The PDK used here is ASAP7 with modified .lib files: the timing, capacitance and power values were changed, while the .lef, .gds and wire RC files are unchanged. All results below are for the modified .lib, and differ from what the original PDK gives.

[src/rtl/brightness_pe_array.sv]
// ============================================================================
// brightness_pe_array
// ----------------------------------------------------------------------------
// Brightness-adjust processing element. It accepts one operand set of four
// 8-bit unsigned pixels and four 16-bit signed offsets. It computes one lane
// per cycle as clamp(pixel + offset, 0, 255) and publishes all four results
// together on result_arr. It then writes the results to an output RAM, one
// word per cycle, starting at BASE_ADDR.
//
// The latency is fixed, counted from the edge that accepts tpu_valid (E0):
//   result_valid is high after E4.
//   wr_en is high after E5..E8.
//   done is high after E9, and the block is idle again at that point.
//
// All outputs are registered. Each one describes the cycle the FSM has just
// completed.
//
// Ports
//   clk          : single clock; all state changes on its rising edge
//   reset        : synchronous, active-low reset
//   tpu_valid    : one-cycle request; data_arr / wt_arr hold new operands
//   data_arr     : 4 x 8-bit unsigned pixels, lane i = [8i+7:8i]
//   wt_arr       : 4 x 16-bit signed offsets, lane i = [16i+15:16i]
//   result_arr   : 4 x 8-bit results, held until the next result_valid
//   result_valid : one-cycle pulse marking result_arr as fresh
//   wr_en        : output-RAM write strobe
//   wr_addr      : output-RAM word address (0 while wr_en is low)
//   wr_data      : output-RAM write data (0 while wr_en is low)
//   busy         : high while an operation is in flight
//   done         : one-cycle pulse at the end of the write-back
//   drop_err     : sticky flag, set by tpu_valid arriving while busy
// ============================================================================
module brightness_pe_array #(
    parameter logic [5:0] BASE_ADDR = 6'd16
) (
    input  logic        clk,
    input  logic        reset,
    input  logic        tpu_valid,
    input  logic [31:0] data_arr,
    input  logic [63:0] wt_arr,
    output logic [31:0] result_arr,
    output logic        result_valid,
    output logic        wr_en,
    output logic [5:0]  wr_addr,
    output logic [7:0]  wr_data,
    output logic        busy,
    output logic        done,
    output logic        drop_err
);

    typedef enum logic [1:0] {
        IDLE    = 2'd0,
        COMPUTE = 2'd1,
        WRITE   = 2'd2,
        DONE    = 2'd3
    } state_t;

    state_t      state;
    logic [1:0]  cnt;
    logic [31:0] data_q;
    logic [63:0] wt_q;
    logic [7:0]  lane_res [4];

    logic [7:0]  cur_pix;
    logic [15:0] cur_off;
    logic [7:0]  cur_res;

    // Adds in 18 bits so that the largest sum (255 + 32767) and the smallest
    // sum (0 - 32768) cannot overflow before the clamp is applied.
    function automatic logic [7:0] clamp_add(input logic [7:0] pix, input logic [15:0] off);
        logic signed [17:0] sum;
        sum = $signed({10'd0, pix}) + $signed({{2{off[15]}}, off});
        if (sum < 18'sd0)
            return 8'd0;
        else if (sum > 18'sd255)
            return 8'd255;
        else
            return sum[7:0];
    endfunction

    // The lane counter selects which captured operand pair feeds the single
    // shared adder/clamp datapath.
    always_comb begin
        cur_pix = data_q[{cnt, 3'b000} +: 8];
        cur_off = wt_q[{cnt, 4'b0000} +: 16];
        cur_res = clamp_add(cur_pix, cur_off);
    end

    // Main FSM. The pulse outputs default to 0 every cycle, and each state
    // re-asserts its own pulse. A request that arrives in any non-IDLE state
    // is dropped and recorded in drop_err.
    always_ff @(posedge clk) begin
        if (!reset) begin
            state        <= IDLE;
            cnt          <= 2'd0;
            data_q       <= 32'd0;
            wt_q         <= 64'd0;
            lane_res[0]  <= 8'd0;
            lane_res[1]  <= 8'd0;
            lane_res[2]  <= 8'd0;
            lane_res[3]  <= 8'd0;
            result_arr   <= 32'd0;
            result_valid <= 1'b0;
            wr_en        <= 1'b0;
            wr_addr      <= 6'd0;
            wr_data      <= 8'd0;
            busy         <= 1'b0;
            done         <= 1'b0;
            drop_err     <= 1'b0;
        end else begin
            result_valid <= 1'b0;
            wr_en        <= 1'b0;
            wr_addr      <= 6'd0;
            wr_data      <= 8'd0;
            done         <= 1'b0;

            case (state)
                IDLE: begin
                    if (tpu_valid) begin
                        data_q <= data_arr;
                        wt_q   <= wt_arr;
                        cnt    <= 2'd0;
                        busy   <= 1'b1;
                        state  <= COMPUTE;
                    end
                end

                COMPUTE: begin
                    if (tpu_valid)
                        drop_err <= 1'b1;
                    lane_res[cnt] <= cur_res;
                    cnt           <= cnt + 2'd1;
                    // Lane 3 is still being registered on this edge, so
                    // result_arr takes it directly from the datapath.
                    if (cnt == 2'd3) begin
                        result_arr   <= {cur_res, lane_res[2], lane_res[1], lane_res[0]};
                        result_valid <= 1'b1;
                        state        <= WRITE;
                    end
                end

                WRITE: begin
                    if (tpu_valid)
                        drop_err <= 1'b1;
                    wr_en   <= 1'b1;
                    // The 6-bit add wraps modulo 64 by construction.
                    wr_addr <= BASE_ADDR + {4'd0, cnt};
                    wr_data <= lane_res[cnt];
                    cnt     <= cnt + 2'd1;
                    if (cnt == 2'd3)
                        state <= DONE;
                end

                DONE: begin
                    if (tpu_valid)
                        drop_err <= 1'b1;
                    done  <= 1'b1;
                    busy  <= 1'b0;
                    state <= IDLE;
                end

                default: begin
                    state <= IDLE;
                    busy  <= 1'b0;
                end
            endcase
        end
    end

endmodule

[config.mk]
export PLATFORM = asap7
export DESIGN_NAME = brightness_pe_array
export DESIGN_NICKNAME = d
export VERILOG_FILES = /design/src/rtl/brightness_pe_array.sv
export SDC_FILE = /design/constraint.sdc
export NUM_CORES = 1
export LEC_CHECK = 0
export BC_NLDM_LIB_FILES = /design/modified/asap7sc7p5t_AO_RVT_FF_nldm_211120.lib /design/modified/asap7sc7p5t_INVBUF_RVT_FF_nldm_220122.lib /design/modified/asap7sc7p5t_OA_RVT_FF_nldm_211120.lib /design/modified/asap7sc7p5t_SIMPLE_RVT_FF_nldm_211120.lib /design/modified/asap7sc7p5t_SEQ_RVT_FF_nldm_220123.lib
export BUFFER_PORTS_ARGS = -buffer_cell BUFx2_ASAP7_75t_R
export CAP_MARGIN = 15
export CORE_UTILIZATION = 50
export CORNER = BC
export CTS_CLUSTER_DIAMETER = 50
export DETAILED_ROUTE_END_ITERATION = 8
export GPL_ROUTABILITY_DRIVEN = 1
export PLACE_DENSITY = 0.78
export RECOVER_POWER = 100
export SKIP_LAST_GASP = 1
export SLEW_MARGIN = 5
export SYNTH_ARGS = -nofsm -noshare
export SYNTH_HDL_FRONTEND = slang
export SYNTH_SLANG_ARGS = --single-unit
export TNS_END_PERCENT = 100
[constraint.sdc]
# times in ps, capacitances in fF
create_clock -name clk -period 1067 [get_ports clk]
set_input_delay 106.7 -clock clk [delete_from_list [all_inputs] [get_ports clk]]
set_output_delay 106.7 -clock clk [all_outputs]
set_load 1 [all_outputs]
[asap7_excerpts/config.mk]
# Excerpt of asap7/config.mk
# The design's config.mk overrides what is set with ?=.
export DONT_USE_CELLS          = *x1p*_ASAP7* *xp*_ASAP7*
export DONT_USE_CELLS          += SDF* ICG*
export MIN_ROUTING_LAYER       ?= M2
export MIN_CLK_ROUTING_LAYER   ?= M4
export MAX_ROUTING_LAYER       ?= M7
[asap7_excerpts/tech.lef]
# Excerpt of asap7/lef/asap7_tech_1x_201209.lef
LAYER M2
  TYPE ROUTING ;
  DIRECTION HORIZONTAL ;
  WIDTH 0.018 ;
  PITCH 0.045 0.036 ;
END M2
LAYER M3
  TYPE ROUTING ;
  DIRECTION VERTICAL ;
  PITCH 0.036 ;
  WIDTH 0.018 ;
END M3
LAYER M4
  TYPE ROUTING ;
  DIRECTION HORIZONTAL ;
  PITCH 0.048 ;
  WIDTH 0.024 ;
END M4
LAYER M5
  TYPE ROUTING ;
  DIRECTION VERTICAL ;
  PITCH 0.048 ;
  WIDTH 0.024 ;
END M5
LAYER M6
  TYPE ROUTING ;
  DIRECTION HORIZONTAL ;
  PITCH 0.064 ;
  WIDTH 0.032 ;
END M6
LAYER M7
  TYPE ROUTING ;
  DIRECTION VERTICAL ;
  PITCH 0.064 ;
  WIDTH 0.032 ;
  TYPE ROUTING ;
  DIRECTION VERTICAL ;
END M7
# Excerpt of asap7/lef/asap7sc7p5t_28_R_1x_220121a.lef
SITE asap7sc7p5t
  CLASS CORE ;
  SIZE 0.054 BY 0.270 ;
END asap7sc7p5t
[asap7_excerpts/setRC.tcl]
# Excerpt of asap7/setRC.tcl
# kohm/um and fF/um, for estimates until the routed wires are extracted.
set_layer_rc -layer M2 -resistance 4.62311E-02 -capacitance 1.84542E-01
set_layer_rc -layer M3 -resistance 3.63251E-02 -capacitance 1.53955E-01
set_layer_rc -layer M4 -resistance 2.03083E-02 -capacitance 1.89434E-01
set_layer_rc -layer M5 -resistance 1.93005E-02 -capacitance 1.71593E-01
set_layer_rc -layer M6 -resistance 1.18619E-02 -capacitance 1.76146E-01
set_layer_rc -layer M7 -resistance 1.25311E-02 -capacitance 1.47030E-01
set_wire_rc -signal -resistance 3.23151E-02 -capacitance 1.73323E-01
set_wire_rc -clock -resistance 5.13971E-02 -capacitance 1.44549E-01
[asap7_excerpts/modified/cells.lib]
/* modified .lib (not the original values) */
/* An excerpt, not the whole library; the values are the modified ones that the flow read. It holds,
   for a selection of cell families, the type with the most total area after synthesis of run 1. It
   also covers part of the worst setup path after synthesis of run 1. Delay tables are given for
   some arcs of that path, cut to the rows and columns near its slews and loads. Where several
   tables fit an arc's edges, the slowest sets its delay; tables that set no delay on this path are
   left out. The other tables are samples, cut to their first index points. All files have the units
   and conditions of the first. Other cells, attributes and tables are omitted. */
/* /design/modified/asap7sc7p5t_AO_RVT_FF_nldm_211120.lib (modified) */
library (asap7sc7p5t_AO_RVT_FF_nldm_211120) {
  delay_model : table_lookup;
  capacitive_load_unit (1,ff);
  leakage_power_unit : "1pW";
  time_unit : "1ps";
  voltage_unit : "1V";
  nom_voltage : 0.77;
  lu_table_template (delay_template_7x7_x1) {
    variable_1 : input_net_transition;
    variable_2 : total_output_net_capacitance;
  }
  cell (AO211x2_ASAP7_75t_R) {
    area : 0.23328;
    leakage_power () {
      value : 170.888;
    }
    pin (Y) {
      direction : output;
      function : "(A1 * A2) + (B) + (C)";
    }
    pin (A1) {
      direction : input;
      capacitance : 0.769261;
    }
    pin (A2) {
      direction : input;
      capacitance : 0.728947;
    }
    pin (B) {
      direction : input;
      capacitance : 0.695914;
    }
    pin (C) {
      direction : input;
      capacitance : 0.72693;
    }
  }
  cell (AO21x1_ASAP7_75t_R) {
    area : 0.08748;
    pin (Y) {
      direction : output;
      function : "(A1 * A2) + (B)";
      timing () {
        related_pin : "B";
        timing_sense : positive_unate;
        timing_type : combinational;
        when : "(!A1 * A2)";
        cell_fall (delay_template_7x7_x1) {
          index_1 ("5, 10, 20");
          index_2 ("1.44, 2.88");
          values ( \
            "18.3707, 22.4286", \
            "19.5654, 23.6113", \
            "21.8234, 25.8937" \
          );
        }
      }
    }
    pin (A1) {
      direction : input;
      capacitance : 0.477406;
    }
    pin (A2) {
      direction : input;
      capacitance : 0.488313;
    }
    pin (B) {
      direction : input;
      capacitance : 0.488537;
    }
  }
}
/* /design/modified/asap7sc7p5t_INVBUF_RVT_FF_nldm_220122.lib (modified) */
library (asap7sc7p5t_INVBUF_RVT_FF_nldm_211120) {
  lu_table_template (delay_template_7x7_x1) {
    variable_1 : input_net_transition;
    variable_2 : total_output_net_capacitance;
  }
  power_lut_template (power_template_7x7_x1) {
    variable_1 : input_transition_time;
    variable_2 : total_output_net_capacitance;
  }
  cell (BUFx2_ASAP7_75t_R) {
    area : 0.0729;
    leakage_power () {
      value : 109.593;
    }
    pin (Y) {
      direction : output;
      function : "A";
      internal_power () {
        related_pin : "A";
        rise_power (power_template_7x7_x1) {
          index_1 ("5, 10");
          index_2 ("1.44, 2.88");
          values ( \
            "0.322189, 0.336892", \
            "0.312545, 0.325348" \
          );
        }
      }
    }
    pin (A) {
      direction : input;
      capacitance : 0.611665;
    }
  }
  cell (BUFx6f_ASAP7_75t_R) {
    area : 0.1458;
    pin (Y) {
      direction : output;
      function : "A";
      timing () {
        related_pin : "A";
        timing_sense : positive_unate;
        timing_type : combinational;
        cell_fall (delay_template_7x7_x1) {
          index_1 ("20, 40");
          index_2 ("2.88, 5.76, 11.52, 23.04");
          values ( \
            "15.2898, 16.8188, 19.3394, 23.8493", \
            "19.3949, 21.0087, 23.6462, 28.2534" \
          );
        }
      }
    }
    pin (A) {
      direction : input;
      capacitance : 1.41315;
    }
  }
  cell (INVx1_ASAP7_75t_R) {
    area : 0.04374;
    leakage_power () {
      value : 41.0964;
    }
    pin (Y) {
      direction : output;
      function : "!A";
      timing () {
        related_pin : "A";
        timing_sense : negative_unate;
        timing_type : combinational;
        cell_rise (delay_template_7x7_x1) {
          index_1 ("5, 10, 20");
          index_2 ("1.44, 2.88, 5.76");
          values ( \
            "6.32393, 9.73535, 16.4639", \
            "7.80744, 11.2035, 17.9671", \
            "10.2836, 14.3061, 21.0733" \
          );
        }
      }
    }
    pin (A) {
      direction : input;
      capacitance : 0.690553;
    }
  }
}
/* /design/modified/asap7sc7p5t_OA_RVT_FF_nldm_211120.lib (modified) */
library (asap7sc7p5t_OA_RVT_FF_nldm_211120) {
  lu_table_template (delay_template_7x7_x1) {
    variable_1 : input_net_transition;
    variable_2 : total_output_net_capacitance;
  }
  power_lut_template (power_template_7x7_x1) {
    variable_1 : input_transition_time;
    variable_2 : total_output_net_capacitance;
  }
  cell (OA211x2_ASAP7_75t_R) {
    area : 0.11664;
    leakage_power () {
      value : 124.153;
    }
    pin (Y) {
      direction : output;
      function : "(A1 * B * C) + (A2 * B * C)";
      internal_power () {
        related_pin : "C";
        when : "(!A1 * A2 * B)";
        rise_power (power_template_7x7_x1) {
          index_1 ("5, 10, 20");
          index_2 ("1.44, 2.88");
          values ( \
            "0.282989, 0.290387", \
            "0.280365, 0.287512", \
            "0.277107, 0.283146" \
          );
        }
      }
    }
    pin (A1) {
      direction : input;
      capacitance : 0.449168;
    }
    pin (A2) {
      direction : input;
      capacitance : 0.473448;
    }
    pin (B) {
      direction : input;
      capacitance : 0.362724;
    }
    pin (C) {
      direction : input;
      capacitance : 0.371227;
    }
  }
  cell (OA33x2_ASAP7_75t_R) {
    area : 0.1458;
    pin (Y) {
      direction : output;
      function : "(A1 * B1) + (A1 * B2) + (A1 * B3) + (A2 * B1) + (A2 * B2) + (A2 * B3) + (A3 * B1) + (A3 * B2) + (A3 * B3)";
      timing () {
        related_pin : "B1";
        timing_sense : positive_unate;
        timing_type : combinational;
        when : "(A1 * !A2 * !A3 * !B2 * !B3)";
        cell_fall (delay_template_7x7_x1) {
          index_1 ("5, 10, 20");
          index_2 ("1.44, 2.88");
          values ( \
            "38.3785, 43.2409", \
            "39.5499, 44.3975", \
            "41.8313, 46.6766" \
          );
        }
      }
    }
    pin (A1) {
      direction : input;
      capacitance : 0.480181;
    }
    pin (A2) {
      direction : input;
      capacitance : 0.456008;
    }
    pin (A3) {
      direction : input;
      capacitance : 0.50924;
    }
    pin (B1) {
      direction : input;
      capacitance : 0.508655;
    }
    pin (B2) {
      direction : input;
      capacitance : 0.492532;
    }
    pin (B3) {
      direction : input;
      capacitance : 0.538574;
    }
  }
}
/* /design/modified/asap7sc7p5t_SIMPLE_RVT_FF_nldm_211120.lib (modified) */
library (asap7sc7p5t_SIMPLE_RVT_FF_nldm_250407) {
  lu_table_template (delay_template_7x7) {
    variable_1 : input_net_transition;
    variable_2 : total_output_net_capacitance;
  }
  cell (AND2x2_ASAP7_75t_R) {
    area : 0.08748;
    cell_leakage_power : 163.587;
    leakage_power () {
      value : 163.587;
    }
    pin (Y) {
      direction : output;
      function : "(A * B)";
    }
    pin (A) {
      direction : input;
      capacitance : 0.486353;
    }
    pin (B) {
      direction : input;
      capacitance : 0.496229;
    }
  }
  cell (AND4x1_ASAP7_75t_R) {
    area : 0.10206;
    pin (Y) {
      direction : output;
      function : "(A * B * C * D)";
      timing () {
        related_pin : "D";
        timing_sense : positive_unate;
        timing_type : combinational;
        cell_fall (delay_template_7x7) {
          index_1 ("5, 10");
          index_2 ("0.72, 1.44, 2.88");
          values ( \
            "17.6688, 20.6321, 25.9355", \
            "20.1998, 23.1484, 28.4663" \
          );
        }
      }
    }
    pin (A) {
      direction : input;
      capacitance : 0.565527;
    }
    pin (B) {
      direction : input;
      capacitance : 0.527919;
    }
    pin (C) {
      direction : input;
      capacitance : 0.526415;
    }
    pin (D) {
      direction : input;
      capacitance : 0.541848;
    }
  }
  cell (FAx1_ASAP7_75t_R) {
    area : 0.20412;
    pin (CON) {
      direction : output;
      function : "(!A * !B) + (!A * !CI) + (!B * !CI)";
      timing () {
        related_pin : "B";
        timing_sense : negative_unate;
        timing_type : combinational;
        when : "(A * !CI)";
        cell_fall (delay_template_7x7) {
          index_1 ("10, 20, 40");
          index_2 ("1.44, 2.88");
          values ( \
            "23.942, 32.4585", \
            "28.1513, 36.7439", \
            "35.4264, 45.2876" \
          );
        }
      }
    }
    pin (SN) {
      direction : output;
      function : "(A * B * !CI) + (A * !B * CI) + (!A * B * CI) + (!A * !B * !CI)";
    }
    pin (A) {
      direction : input;
      capacitance : 2.16588;
    }
    pin (B) {
      direction : input;
      capacitance : 2.3765;
    }
    pin (CI) {
      direction : input;
      capacitance : 1.75037;
    }
  }
  cell (MAJx2_ASAP7_75t_R) {
    area : 0.13122;
    cell_leakage_power : 199.898;
    leakage_power () {
      value : 199.898;
    }
    pin (Y) {
      direction : output;
      function : "(A * B) + (A * C) + (B * C)";
    }
    pin (A) {
      direction : input;
      capacitance : 0.699694;
    }
    pin (B) {
      direction : input;
      capacitance : 1.32574;
    }
    pin (C) {
      direction : input;
      capacitance : 1.14168;
    }
  }
  cell (NAND2x1_ASAP7_75t_R) {
    area : 0.08748;
    cell_leakage_power : 111.725;
    leakage_power () {
      value : 111.725;
    }
    pin (Y) {
      direction : output;
      function : "(!A) + (!B)";
      timing () {
        related_pin : "A";
        timing_sense : negative_unate;
        timing_type : combinational;
        cell_rise (delay_template_7x7) {
          index_1 ("5, 10, 20");
          index_2 ("0.72, 1.44");
          values ( \
            "10.0039, 12.5868", \
            "12.1182, 14.7166", \
            "15.8596, 18.9513" \
          );
        }
      }
    }
    pin (A) {
      direction : input;
      capacitance : 0.884764;
    }
    pin (B) {
      direction : input;
      capacitance : 0.886051;
    }
  }
  cell (NOR2x1_ASAP7_75t_R) {
    area : 0.08748;
    cell_leakage_power : 54.13;
    leakage_power () {
      value : 54.13;
    }
    pin (Y) {
      direction : output;
      function : "(!A * !B)";
      timing () {
        related_pin : "A";
        timing_sense : negative_unate;
        timing_type : combinational;
        cell_rise (delay_template_7x7) {
          index_1 ("5, 10, 20");
          index_2 ("0.72, 1.44, 2.88");
          values ( \
            "9.26698, 11.8471, 16.8934", \
            "10.9315, 13.594, 18.6655", \
            "13.076, 16.2504, 21.8857" \
          );
        }
      }
    }
    pin (A) {
      direction : input;
      capacitance : 0.936918;
    }
    pin (B) {
      direction : input;
      capacitance : 0.949603;
    }
  }
  cell (OR2x2_ASAP7_75t_R) {
    area : 0.08748;
    cell_leakage_power : 106.799;
    leakage_power () {
      value : 106.799;
    }
    pin (Y) {
      direction : output;
      function : "(A) + (B)";
    }
    pin (A) {
      direction : input;
      capacitance : 0.539672;
    }
    pin (B) {
      direction : input;
      capacitance : 0.537719;
    }
  }
  cell (OR3x1_ASAP7_75t_R) {
    area : 0.08748;
    pin (Y) {
      direction : output;
      function : "(A) + (B) + (C)";
      timing () {
        related_pin : "A";
        timing_sense : positive_unate;
        timing_type : combinational;
        cell_fall (delay_template_7x7) {
          index_1 ("40, 80");
          index_2 ("0.72, 1.44");
          values ( \
            "24.1452, 26.547", \
            "30.1719, 32.6222" \
          );
        }
      }
    }
    pin (A) {
      direction : input;
      capacitance : 0.614473;
    }
    pin (B) {
      direction : input;
      capacitance : 0.576396;
    }
    pin (C) {
      direction : input;
      capacitance : 0.607492;
    }
  }
  cell (TIELOx1_ASAP7_75t_R) {
    area : 0.04374;
    cell_leakage_power : 2.58707;
    leakage_power () {
      value : 2.58707;
    }
    pin (L) {
      direction : output;
      function : "0";
    }
  }
  cell (XNOR2x2_ASAP7_75t_R) {
    area : 0.16038;
    cell_leakage_power : 277.857;
    leakage_power () {
      value : 277.857;
    }
    pin (Y) {
      direction : output;
      function : "(A * B) + (!A * !B)";
      timing () {
        related_pin : "A";
        timing_sense : non_unate;
        timing_type : combinational;
        cell_rise (delay_template_7x7) {
          index_1 ("5, 10, 20");
          index_2 ("1.44, 2.88");
          values ( \
            "17.8324, 19.7823", \
            "18.826, 20.7806", \
            "20.5651, 22.5172" \
          );
        }
      }
    }
    pin (A) {
      direction : input;
      capacitance : 0.887437;
    }
    pin (B) {
      direction : input;
      capacitance : 0.831759;
    }
  }
}
/* /design/modified/asap7sc7p5t_SEQ_RVT_FF_nldm_220123.lib (modified) */
library (asap7sc7p5t_SEQ_RVT_FF_nldm_220123) {
  lu_table_template (delay_template_7x7) {
    variable_1 : input_net_transition;
    variable_2 : total_output_net_capacitance;
  }
  power_lut_template (passive_power_template_7x1) {
    variable_1 : input_transition_time;
  }
  cell (DFFHQNx1_ASAP7_75t_R) {
    area : 0.2916;
    leakage_power () {
      value : 203.442;
    }
    pin (QN) {
      direction : output;
      function : "IQN";
      timing () {
        related_pin : "CLK";
        timing_sense : non_unate;
        timing_type : rising_edge;
        cell_fall (delay_template_7x7) {
          index_1 ("5, 10");
          index_2 ("2.88, 5.76");
          values ( \
            "56.1134, 68.0744", \
            "58.1783, 70.1379" \
          );
        }
      }
    }
    pin (CLK) {
      direction : input;
      capacitance : 0.51157;
      internal_power () {
        when : "(!D * !QN)";
        fall_power (passive_power_template_7x1) {
          index_1 ("5, 10");
          values ( \
            "0.635046, 0.62992" \
          );
        }
      }
    }
    pin (D) {
      direction : input;
      capacitance : 0.608923;
    }
    ff (IQN,IQNN) {
      clocked_on : "CLK";
      next_state : "!D";
    }
  }
}
Results with the modified .lib:
Word-level counts from Yosys, hierarchy flattened
Memories as Yosys holds them, arrays and structs flattened. A register that Yosys moved wholly into a read port is not among the register bits.
Cells that the tools add are included.
Widths: inputs -> output; s select.
- $add $sub $neg: 3
- reduce and logical (&&, ||, !) cells: 18
- $lt $le $gt $ge: 2
- multiplexer cells: 20
- equality and inequality tests: 7
- shift operators: 2
- operators with widths (operator ; number):
    $shiftx 64x7->16 ; 1
    $shiftx 32x6->8 ; 1
    $mux 8 ; 3
    $add 9x16->17 ; 1
    $gt 17x9->1 const B ; 1
    $lt 17x1->1 const B ; 1
    $reduce_and 2->1 ; 7
    $mux 2 ; 5
    $mux 1 ; 9
    $pmux 2 s4 ; 1
    $reduce_or 8->1 ; 1
    $add 5x2->6 const A ; 1
    $eq 2x2->1 const B ; 3
    $ne 2x2->1 const B ; 3
    $logic_not 1->1 ; 4
    $pmux 2 s2 ; 1
    $reduce_bool 2->1 ; 2
    $reduce_and 3->1 ; 1
    $reduce_or 3->1 ; 1
    $add 2x1->2 const B ; 1
    $eq 2x1->1 const B ; 1
    $logic_not 2->1 ; 1
    $pmux 1 s2 ; 1
    $reduce_or 2->1 ; 1
- bits in registers: 143
- memories kept: 1
- output and inout port bits: 51
- bits of input ports: 99
- word-level logic and storage cells: 64
- memory bits (writable): 32
- memory list (name ; depth ; bits a word ; read ports ; clocked after memory_dff ; wr ports ; RTL line ; text):
    lane_res ; 4 ; 8 ; 4 ; 4 ; 4 ; 62 ; logic [7:0] lane_res [4];

Longest topological paths before layout
Gate-level depths: netlist of run 1.
- depth in word-level cells: 6
- gate-level depth with buffers: 15
- gate-level depth less buffers: 12

Worst setup path after synthesis of run 1
Ideal clock, no wire load.
- path kind: reg-to-reg
- from: register cnt[1]
- to: memory lane_res[3][0]
- stages on the path, launching flop included: 15
- library setup time: 15.1 ps
- buffers on the path: 3
- data required time: 1051.9 ps
- period minus slack after synthesis: 441.4 ps
- arrival: 426.3 ps
- setup slack: 625.6 ps
- cell sequence: DFFHQNx1 -> BUFx3 -> BUFx2 -> OA211x2 -> AO21x1 -> INVx1 -> FAx1 -> OR3x1 -> AND4x1 -> OA211x2 -> OA33x2 -> OA21x2 -> OR4x2 -> BUFx6f -> OA31x2
- RTL lines (item ; RTL line ; text):
    from (decl) ; 59 ; logic [1:0] cnt;
    from (signal assigned) ; 132 ; cnt <= cnt + 2'd1;
    from (signal assigned) ; 149 ; cnt <= cnt + 2'd1;
    to (decl) ; 62 ;

The excerpt's cells in the synthesized netlist of run 1
- cells by type (cell ; number ; area of all instances (µm²)):
    DFFHQNx1 ; 180 ; 52.488
    OA211x2 ; 142 ; 16.563
    BUFx2 ; 204 ; 14.872
    NAND2x1 ; 169 ; 14.784
    AO211x2 ; 28 ; 6.532
    INVx1 ; 113 ; 4.943
    AO21x1 ; 36 ; 3.149
    AND2x2 ; 33 ; 2.887
    NOR2x1 ; 20 ; 1.750
    OR2x2 ; 19 ; 1.662
    XNOR2x2 ; 8 ; 1.283
    MAJx2 ; 7 ; 0.919
    OR3x1 ; 9 ; 0.787
    BUFx6f ; 5 ; 0.729
    AND4x1 ; 4 ; 0.408
    FAx1 ; 1 ; 0.204
    OA33x2 ; 1 ; 0.146
    TIELOx1 ; 1 ; 0.044
    types not in the excerpt (20) ; 209 ; 29.437
    total ; 1189 ; 153.586

Cell delays on the worst setup path before layout of run 1
Ideal clock, no wire load.
- path kind: reg-to-reg
- launch clock arrival: 0.0 ps
- arc by arc (cell ; timing arc ; edges ; slew at the input (ps) ; fanout ; output load (fF) ; arc delay (ps) ; arrival at the output (ps)):
    DFFHQNx1 ; CLK -> QN ; rise -> fall ; 0.0 ; 5 ; 3.73 ; 57.6 ; 57.6
    BUFx3 ; A -> Y ; fall -> fall ; 38.8 ; 10 ; 7.16 ; 25.0 ; 82.6
    BUFx2 ; A -> Y ; fall -> fall ; 14.8 ; 10 ; 5.80 ; 21.0 ; 103.6
    OA211x2 ; A1 -> Y ; fall -> fall ; 16.2 ; 1 ; 0.49 ; 33.6 ; 137.2
    AO21x1 ; B -> Y ; fall -> fall ; 13.0 ; 3 ; 1.67 ; 20.9 ; 158.1
    INVx1 ; A -> Y ; fall -> rise ; 12.6 ; 2 ; 3.07 ; 12.5 ; 170.6
    FAx1 ; B -> CON ; rise -> fall ; 18.6 ; 3 ; 2.11 ; 31.6 ; 202.2
    OR3x1 ; A -> Y ; fall -> fall ; 44.1 ; 1 ; 0.53 ; 24.1 ; 226.3
    AND4x1 ; D -> Y ; fall -> fall ; 7.7 ; 2 ; 1.42 ; 21.9 ; 248.3
    OA211x2 ; A2 -> Y ; fall -> fall ; 14.2 ; 3 ; 2.32 ; 39.0 ; 287.3
    OA33x2 ; B1 -> Y ; fall -> fall ; 19.8 ; 1 ; 0.52 ; 38.7 ; 326.0
    OA21x2 ; B -> Y ; fall -> fall ; 14.1 ; 1 ; 0.59 ; 20.8 ; 346.8
    OR4x2 ; D -> Y ; fall -> fall ; 9.1 ; 4 ; 5.64 ; 36.9 ; 383.7
    BUFx6f ; A -> Y ; fall -> fall ; 20.9 ; 10 ; 8.11 ; 18.0 ; 401.8
    OA31x2 ; A1 -> Y ; fall -> fall ; 9.9 ; 1 ; 0.61 ; 24.5 ; 426.3
- arrival: 426.3 ps
- data required time: 1051.9 ps
- setup slack: 625.6 ps

Results with the modified .lib:
==> impl_metrics.json, run 1 <==
{
  "status": "finished with violations",
  "violations": "capacitance limit, slew limit",
  "port_buffers": 146,
  "gr-usage-all-layers": 0.0914,
  "crit_chain": "INVx1, BUFx2, OAI21x1, AO21x1, INVx1, FAx1, OR3x1, AND4x1, OA211x2, OA33x2, OA21x2, OR4x1, OA31x2",
  "dp_slack_ps": 458,
  "dp_hpwl_um": 2080,
  "rsz0062_at_grt": "no",
  "diodes": 0,
  "p_int_mw": 0.468,
  "cts_tree": "built",
  "clkPwrFrac": 0.378,
  "synth-seq-cells": 180,
  "initial_core_util": 0.508,
  "max_cap_viol_count": 1,
  "required_ps": 1111,
  "drt_first_pass_iters": 4,
  "layout_setup_ws_ps": 308,
  "die_w_um": 19.5,
  "core-area_um2": 302,
  "cts_made_buffers": 17,
  "syn_area_per_cell_um2": 0.129,
  "drive_gt1_frac": 0.435,
  "pwr-share-comb": 0.252,
  "drcViolationCount": 0,
  "wl_m2_um": 1160,
  "cts_max_path_buffers": 2,
  "net-switching-power_mw": 0.203,
  "tns_ps": 0,
  "syn_to_final_growth_pct": 3.43,
  "synth_compound_area_frac": 0.345,
  "viasPerCell": 7.66,
  "grt_first_pass_wirelength_um": 4540,
  "crit_start": "cnt[1]",
  "cp_max_fo": 41,
  "die_h_um": 19.5,
  "syn_inst": 1189,
  "arrival_ps": 804,
  "p_leak_nw": 131,
  "drt-total-wl_um": 2920,
  "cts-root-buf": "BUFx4",
  "r2r_start": "cnt[1]",
  "tightest_slew_ps": 365,
  "r2r_cells": 13,
  "h-tree-depth": 4,
  "setup_viol": 0,
  "fin_skew_ps": 6.39,
  "grt_overflow": 0,
  "grt_max_degree": 120,
  "endpoint": "lane_res[2][1]",
  "cts.sink_count": 180,
  "drtIter0Drc": 312,
  "slew_headroom": -0.142,
  "wire_per_inst_um": 2.26,
  "hold_viol_final": 0,
  "postRouteAntennaNets": 0,
  "wl_m3_um": 1390,
  "post_cts.repair.setup_buffers": 0,
  "cts_hold_buf": 0,
  "n_fill_cell": 1497,
  "die_area_um2": 381,
  "slew_viol_final": 81,
  "slowest_delay_ps": 124,
  "final_nets": 1250,
  "cts_resized": 0,
  "finalWeightedCongestion": 0.585,
  "ir_worst_vdd_mv": 1.83,
  "clkLatencyLatePin_ps": 62,
  "timing_worst_setup_path_type": "reg2reg",
  "fin_crit_ps": 759,
  "worstSetupEndpointType": "flip-flop",
  "r2r_setup_slack_ps": 308,
  "p_seq_frac": 0.370,
  "crit_path_top_delay_cell": "DFFHQNx1",
  "synthXorXnorAreaFrac": 0.0104,
  "fin_crit_sh": 0.711,
  "synth_seq_area_share": 0.342,
  "synth-adder-area-share": 0.00731,
  "row_count": 64,
  "fmax_mhz": 1320,
  "hp-class": "reg2reg",
  "synthesis.area_um2": 154,
  "synth_comb_area_leader": "compound AO/OA/AOI/OAI gates",
  "io_pins": 150,
  "path_common_cell": "INVx1",
  "yosysWarnings": 1,
  "power.density_nw_per_um2": 4220,
  "netlist-cell-type-count": 38,
  "clk_pin_slew_ps": 14,
  "grt_pass1_vias": 8997,
  "reg2reg_to": "lane_res[2][1]",
  "swShare": 0.303,
  "synthSimpleGateAreaFrac": 0.160,
  "vias": 9886,
  "start_kind": "flip-flop",
  "wl_m4_um": 260
}
==> metrics by stage <==
step | cell area (um^2) | power (mW) | instances | util | hold WS (ps)
finish | 159 | 0.671 | 1291 | 0.525 | 52.2
global route | 159 | 0.687 | 1291 | 0.525 | 54.3
CTS | 159 | 0.666 | 1290 | 0.525 | 51.5
detailed placement | 153 | 0.416 | 1258 | 0.505 | 53.8
global placement | 153 | 0.415 | 1258 | 0.505 | 53.3
floorplan | 154 | 0.418 | 1191 | - | 62.9
==> state kept, by name (all words and copies together), names as in the netlist <==
name / count
state: 2
result_valid: 1
done: 1
data_q: 32
wr_data: 8
wt_q: 64
result_arr: 32
lane_res: 32
wr_en: 1
cnt: 2
drop_err: 1
wr_addr: 3
busy: 1
==> synthesized netlist by cell type, drive strengths merged <==
| library cell | number | area, um^2 |
|---|---|---|
| OR3 | 9 | 0.787 |
| NAND2 | 169 | 14.8 |
| AOI221 | 2 | 0.408 |
| TIELO | 1 | 0.0437 |
| OR2 | 19 | 1.66 |
| DFFHQN | 180 | 52.5 |
| AO22 | 4 | 0.525 |
| AOI21 | 4 | 0.467 |
| OAI22 | 2 | 0.292 |
| OAI21 | 36 | 4.20 |
| AO21 | 36 | 3.15 |
| OA33 | 1 | 0.146 |
| AO32 | 24 | 2.80 |
| AND3 | 12 | 1.05 |
| AOI211 | 17 | 2.97 |
| OR5 | 2 | 0.233 |
| OA222 | 1 | 0.175 |
| XNOR2 | 8 | 1.28 |
| OA31 | 41 | 8.97 |
| AND4 | 4 | 0.408 |
| OA211 | 142 | 16.6 |
| OR4 | 7 | 0.729 |
| OA22 | 4 | 0.583 |
| BUF | 212 | 15.9 |
| AO211 | 28 | 6.53 |
| FA | 1 | 0.204 |
| NOR3 | 2 | 0.321 |
| INV | 113 | 4.94 |
| AND2 | 33 | 2.89 |
| XOR2 | 2 | 0.321 |
| NOR2 | 20 | 1.75 |
| MAJ | 7 | 0.919 |
| AO221 | 3 | 0.437 |
| OA21 | 36 | 3.67 |
| AOI22 | 7 | 1.02 |
==> worst max-delay path: cells and delay by family (launching register included) <==
family,cells,cell delay [ps]
AO/OA/AOI/OAI,6,233
adder cells (fa/ha/maj),1,39
buffers and inverters,3,148
flip-flops,1,124
AND/OR/NAND/NOR,3,147
==> area by class of cell <==
cell class,count,area [um^2],area share
repair buffers,152,11.3,0.0709
clock inverters,15,2.68,0.0169
multi-input cells,683,80.2,0.505
flip-flops and latches,180,52.5,0.330
tie cells,3,0.131,0.000826
clock buffers,17,3.37,0.0212
well taps,128,3.73,0.0235
inverters,113,4.94,0.0311
==> worst min-delay path by stage <==
stage                     depth (start not counted)           start             end
after floorplan                                   3  lane_res[1][4]  result_arr[12]
after global placement                            2  lane_res[2][7]  result_arr[23]
after detailed placement                          2  lane_res[2][7]  result_arr[23]
after CTS                                         2  lane_res[1][4]  result_arr[12]
after global routing                              2  lane_res[1][3]  result_arr[11]
final                                             2  lane_res[2][7]  result_arr[23]
==> routing by layer <==
| layer | up-vias | share of wire | GRT usage |
|---|---|---|---|
| M7 | - | 0 | 0 |
| M6 | 0 | 0 | 0 |
| M5 | 0 | 0.037 | 0.0276 |
| M4 | 105 | 0.089 | 0.0244 |
| M3 | 534 | 0.48 | 0.176 |
| M2 | 5323 | 0.40 | 0.219 |
| M1 | 3924 | - | - |
==> power groups by stage <==
stage	registers [mW]	clock network, mW	logic [mW]
floorplan	0.252	0	0.166
global placement	0.255	0	0.160
detailed placement	0.255	0	0.161
CTS	0.248	0.255	0.162
global route	0.249	0.263	0.175
finish	0.248	0.254	0.169
==> cells in the final DEF, fill, tap and decap left out, types with 33 or more instances in the layout <==
master / Yosys / layout
OAI21x1: 36 / 36
NAND2x1: 169 / 169
DFFHQNx1: 180 / 180
INVx1: 113 / 113
OA31x2: 41 / 41
OA211x2: 142 / 142
AND2x2: 33 / 33
OA21x2: 36 / 36
BUFx2: 204 / 149
AO21x1: 36 / 36
==> cells by family after synthesis <==
| group | count (synthesis) |
|---|---|
| compound gates | 388 |
| buf+inv | 325 |
| simple gates | 277 |
| flops | 180 |
| xor+xnor | 10 |
| fa+ha+maj | 8 |
| other cells | 1 |
Power figures use the tool's default switching activity.
==> inputs of run 2 (changes only) <==
- ABC_AREA: unset -> 1
- clock period: 1067 -> 705 ps (I/O delays scaled with it)
Results with the modified .lib:
==> run 2 against run 1 <==
The run still ends with capacitance limit, slew limit unresolved. Clock power up 67%. Routed wire length down 6.7%. Non-clock buffer count down 2. Sequential cell count unchanged. First-iteration DRC count down 29%. Utilization up 2.0 points. Register-to-register slack worse by 190 ps. Sequential share of layout area up 1.2 points. Largest power group unchanged.
==> impl_metrics.json, run 2 <==
{
  "r2r_cells": 15,
  "status": "finished with violations",
  "swShare": 0.317,
  "clkPwrFrac": 0.402,
  "drt_first_pass_iters": 4,
  "cts.sink_count": 180,
  "cts_hold_buf": 0,
  "synth_comb_area_leader": "compound AO/OA/AOI/OAI gates",
  "dp_slack_ps": 196,
  "synth_common_cells": "INVx1, DFFHQNx1, OA21x2",
  "total_power_mw": 1.05,
  "crit_chain": "NOR2x2, INVx1, NOR2x1, AOI211x1, NOR2x1, NAND2x1, NOR3x1, AOI21x1, XNOR2x2, AOI21x1, NAND2x2, NOR2x2, AOI21x1, AOI21x1, INVx2",
  "drcViolationCount": 0,
  "synthXorXnorAreaFrac": 0.0215,
  "diodes": 0,
  "post_cts.repair.setup_buffers": 0,
  "dp_hpwl_um": 1980,
  "design_area_um2": 153,
  "p_leak_nw": 132,
  "synthArstFlopShare": 0,
  "fmax_mhz": 1710,
  "hold_depth": 2,
  "hp-class": "in2reg",
  "synth_most_common_cell": "INVx1",
  "hold_viol_final": 0,
  "netlist-cell-type-count": 37,
  "cts-root-buf": "BUFx4",
  "most-common-layout-cells": "INVx1, DFFHQNx1, BUFx2",
  "final_nets": 1325,
  "crit_path_top_delay_cell": "DFFHQNx1",
  "power.density_nw_per_um2": 6870,
  "row_count": 62,
  "tightest_slew_ps": 389,
  "p_int_mw": 0.720,
  "io_pins": 150,
  "clk_pin_slew_ps": 17,
  "fin_crit_ps": 585,
  "dpl_cell_area_um2": 147,
  "finalWeightedCongestion": 0.563,
  "postRouteAntennaNets": 0,
  "synth-adder-area-share": 0.00144,
  "cp_max_fo": 41,
  "cts_tree": "built",
  "synthSimpleGateAreaFrac": 0.171,
  "grt_pass1_vias": 8877,
  "required_ps": 756,
  "core-area_um2": 281,
  "port_buffers": 146,
  "whs_ps": 22.2,
  "slew_headroom": -0.217,
  "max_cap_viol_count": 1,
  "fin_skew_ps": 8.82,
  "cts_resized": 0,
  "synthTopCellsByArea": "DFFHQNx1, OA21x2, AOI21x1, NAND2x1, INVx1",
  "die_w_um": 18.8,
  "violations": "capacitance limit, slew limit",
  "path_common_cell": "AOI21x1",
  "final_util": 0.546,
  "wl_m2_um": 1050,
  "layout_setup_ws_ps": 120,
  "p_seq_frac": 0.357,
  "wire_per_inst_um": 2.00,
  "slowest_delay_ps": 174,
  "arrival_ps": 636,
  "layout_commonest_cell": "INVx1",
  "tns_ps": 0,
  "critPathBufInv": 2,
  "wl_m4_um": 232,
  "h-tree-depth": 4,
  "dpl.cell_count": 1330,
  "initial_core_util": 0.505,
  "drive_gt1_frac": 0.404,
  "regMostFlops": "wt_q",
  "synth_compound_area_frac": 0.288,
  "synthesis.area_um2": 142,
  "setup_viol": 0,
  "grt_max_degree": 74,
  "synth_seq_area_share": 0.370,
  "largest_register_ffs": 64,
  "cts_max_path_buffers": 2,
  "synth-seq-cells": 180,
  "drt-total-wl_um": 2720,
  "syn_inst": 1180,
  "synth_top_area_frac": 0.370,
  "ys.flop_type": "DFFHQNx1",
  "cts_made_buffers": 17,
  "die_h_um": 18.8,
  "grt_overflow": 0,
  "worstSetupEndpointType": "flip-flop",
  "ir_worst_vdd_mv": 2.24,
  "critPathTopFamily": "simple AND/OR/NAND/NOR gates",
  "wl_m3_um": 1320,
  "n_fill_cell": 1437,
  "cp_num_cells": 15,
  "grt_first_pass_wirelength_um": 4370,
  "timing_worst_setup_path_type": "reg2reg",
  "start_kind": "flip-flop",
  "slew_viol_final": 66,
  "yosys.area.top_type": "DFFHQNx1",
  "net-switching-power_mw": 0.334,
  "viasPerCell": 6.87,
  "syn_to_final_growth_pct": 8.14,
  "yosysWarnings": 1,
  "fin_crit_sh": 0.830,
  "finalNonFillerCells": 1362,
  "syn_area_per_cell_um2": 0.120,
  "die_area_um2": 355,
  "drtIter0Drc": 220,
  "vias": 9352,
  "pwr-share-comb": 0.241,
  "gr-usage-all-layers": 0.0946,
  "clkLatencyLatePin_ps": 64,
  "rsz0062_at_grt": "no"
}
==> run 2: changes by cell type after synthesis, moves of 56 or more <==
| cell | previous run | this run |
|---|---|---|
| AOI21x1 | 4 | 113 |
| OA21x2 | 36 | 138 |
| OA211x2 | 142 | 35 |
| BUFx2 | 204 | 112 |
| NAND2x1 | 169 | 113 |
| INVx1 | 113 | 201 |
==> run 2: logic make-up after synthesis <==
logic type,count (synthesis)
adder cells (fa/ha/maj),1
other,1
flip-flops,180
buffers and inverters,362
AO/OA/AOI/OAI,358
XOR/XNOR,19
AND/OR/NAND/NOR,259
==> run 2: power by group through the flow <==
stage	Sequential, mW	Clock [mW]	Combinational [mW]
3_3_place_gp	0.388	0	0.249
5_1_grt	0.378	0.437	0.265
6_report	0.377	0.424	0.254
3_5_place_dp	0.388	0	0.251
2_1_floorplan	0.383	0	0.237
4_1_cts	0.377	0.425	0.252
==> run 2: area by class of cell <==
| cell class | count | area (um^2) | area share |
|---|---|---|---|
| flip-flops and latches | 180 | 52.5 | 0.342 |
| clock inverters | 15 | 3.62 | 0.0236 |
| tie cells | 3 | 0.131 | 0.000855 |
| multi-input cells | 637 | 68.2 | 0.445 |
| repair buffers | 150 | 11.1 | 0.0720 |
| well taps | 124 | 3.62 | 0.0236 |
| inverters | 236 | 10.9 | 0.0713 |
| clock buffers | 17 | 3.37 | 0.0219 |
==> run 2: layer usage <==
layer  part of all wire  track usage  vias to the layer above
M4                0.085       0.0242                      117
M1                    -            -                     3782
M2                 0.39        0.214                     4962
M6                    0            0                        2
M5                0.044       0.0320                        4
M3                 0.48        0.190                      485
M7              0.00037            0                        -
==> run 2: final timing paths <==
check,start,end,slack (ps)
worst max-delay path,cnt[0],lane_res[3][1],120
worst min-delay path,data_arr[3],data_q[3],22
worst max register to register,cnt[0],lane_res[3][1],120
worst min register to register,lane_res[2][7],result_arr[23],50
==> inputs of run 3 (changes only) <==
- ABC_AREA: 1 -> 0
- clock period: 705 -> 590 ps (I/O delays scaled with it)
Results with the modified .lib:
==> run 3 against run 2 <==
The run still ends with capacitance limit, slew limit unresolved. Cell count fell by 4.9%. Worst setup slack got worse by 77 ps. Register-to-register slack got worse by 77 ps. Largest cell class unchanged. Largest power group unchanged.
==> impl_metrics.json, run 3 (same netlist as run 1, synthesis figures left out) <==
{
  "status": "finished with violations",
  "violations": "capacitance limit, slew limit",
  "slowest_delay_ps": 94,
  "cts.sink_count": 180,
  "grt_most_used_layer": "M2",
  "hp-class": "in2reg",
  "drtIter0Drc": 343,
  "initial_core_util": 0.508,
  "port_buffers": 146,
  "cts_made_buffers": 17,
  "final_util": 0.527,
  "postRouteAntennaNets": 0,
  "cts_hold_buf": 0,
  "drt_first_pass_iters": 4,
  "row_count": 64,
  "largest_register_ffs": 64,
  "setup_viol": 0,
  "ir_worst_vdd_mv": 2.86,
  "hold_viol_final": 0,
  "finalWeightedCongestion": 0.560,
  "power.density_nw_per_um2": 7600,
  "gr-usage-all-layers": 0.0916,
  "most-common-layout-cells": "DFFHQNx1, NAND2x1, BUFx2",
  "clkLatencyLatePin_ps": 63,
  "critPathTopFamily": "compound AO/OA/AOI/OAI gates",
  "drcViolationCount": 0,
  "r2r_cells": 10,
  "slew_viol_final": 58,
  "fin_crit_sh": 0.927,
  "cts_resized": 0,
  "critPathBufInv": 1,
  "die_h_um": 19.5,
  "final_nets": 1254,
  "drive_gt1_frac": 0.438,
  "grt_first_pass_wirelength_um": 4530,
  "start_kind": "flip-flop",
  "cp_num_cells": 10,
  "cp_max_fo": 67,
  "crit_chain": "BUFx6f, NAND2x1, OA211x2, OA222x2, AND2x2, AND4x1, OAI22x1, NOR2x1, OA21x2, OA31x2",
  "fin_crit_ps": 547,
  "required_ps": 636,
  "grt_pass1_vias": 8963,
  "worstSetupEndpointType": "flip-flop",
  "clk_pin_slew_ps": 17,
  "viasPerCell": 7.69,
  "grtUsagem4": 0.0265,
  "m3_usage": 0.175,
  "grt_max_degree": 123,
  "layout_setup_ws_ps": 43.1,
  "rsz0062_at_grt": "no",
  "arrival_ps": 593,
  "cts_max_path_buffers": 2,
  "tns_ps": 0,
  "fmax_mhz": 1830,
  "regMostFlops": "wt_q",
  "die_area_um2": 381,
  "dp_hpwl_um": 2130,
  "wire_per_inst_um": 2.27,
  "layout_commonest_cell": "DFFHQNx1",
  "crit_path_top_delay_cell": "DFFHQNx1",
  "slew_headroom": -0.0390,
  "cts-root-buf": "BUFx4",
  "p_leak_nw": 131,
  "fin_skew_ps": 6.08,
  "vias": 9962,
  "tightest_slew_ps": 332,
  "post_cts.repair.setup_buffers": 0,
  "cts_tree": "built",
  "grt_overflow": 0,
  "syn_to_final_growth_pct": 3.76,
  "diodes": 0,
  "hold_depth": 2,
  "max_cap_viol_count": 1,
  "timing_worst_setup_path_type": "reg2reg",
  "die_w_um": 19.5,
  "use_m2": 0.218,
  "drt-total-wl_um": 2940,
  "h-tree-depth": 4,
  "core-area_um2": 302,
  "dp_slack_ps": 76.2,
  "io_pins": 150
}
## run 3: changes by cell type in the layout (fill, tap and decap cells not counted), sizes merged, moves of 21 or more
cell	before	now
INV	244	122
AOI21	113	4
OA211	35	142
OA21	138	36
NAND2	123	169
OA31	0	41
OAI21	4	36
AO211	0	28
OR2	45	19
AO21	12	36
NOR2	41	20
## run 3: power by group
part | switching, mW | leakage [nW] | internal [mW] | total (mW)
logic | 0.142 | 86.1 | 0.161 | 0.302
clock network | 0.208 | 5.78 | 0.253 | 0.461
registers | 0.0195 | 39.5 | 0.428 | 0.448
## run 3: cell type report
cell class	count	area [um^2]
tie cells	3	0.131
clock inverters	15	2.92
fillers	1463	143
well taps	128	3.73
flip-flops and latches	180	52.5
clock buffers	17	3.37
multi-input cells	683	80.2
inverters	113	4.94
repair buffers	156	11.5
## run 3: metal layers
| layer | vias up | routed length [um] | part of all wire |
|---|---|---|---|
| M7 | - | 0 | 0 |
| M6 | 0 | 0 | 0 |
| M5 | 0 | 117 | 0.040 |
| M4 | 104 | 246 | 0.084 |
| M3 | 539 | 1410 | 0.48 |
| M2 | 5387 | 1160 | 0.39 |
| M1 | 3932 | - | - |
## run 3: final timing paths
check,startpoint,endpoint,slack (ps)
hold reg to reg,lane_res[2][7],result_arr[23],52
setup reg to reg,cnt[1],lane_res[1][6],43
hold / removal,data_arr[3],data_q[3],20
setup / recovery,cnt[1],lane_res[1][6],43
## run 3: metrics by stage
step                      cells  instance area, um^2  hold WS [ps]  power [mW]
final                      1295                  159          19.7        1.21
after CTS                  1295                  160          18.3        1.21
after detailed placement   1263                  153          54.3       0.754
after floorplan            1191                  154          62.9       0.756
after global placement     1263                  153          53.9       0.752
after global routing       1295                  159          17.0        1.24
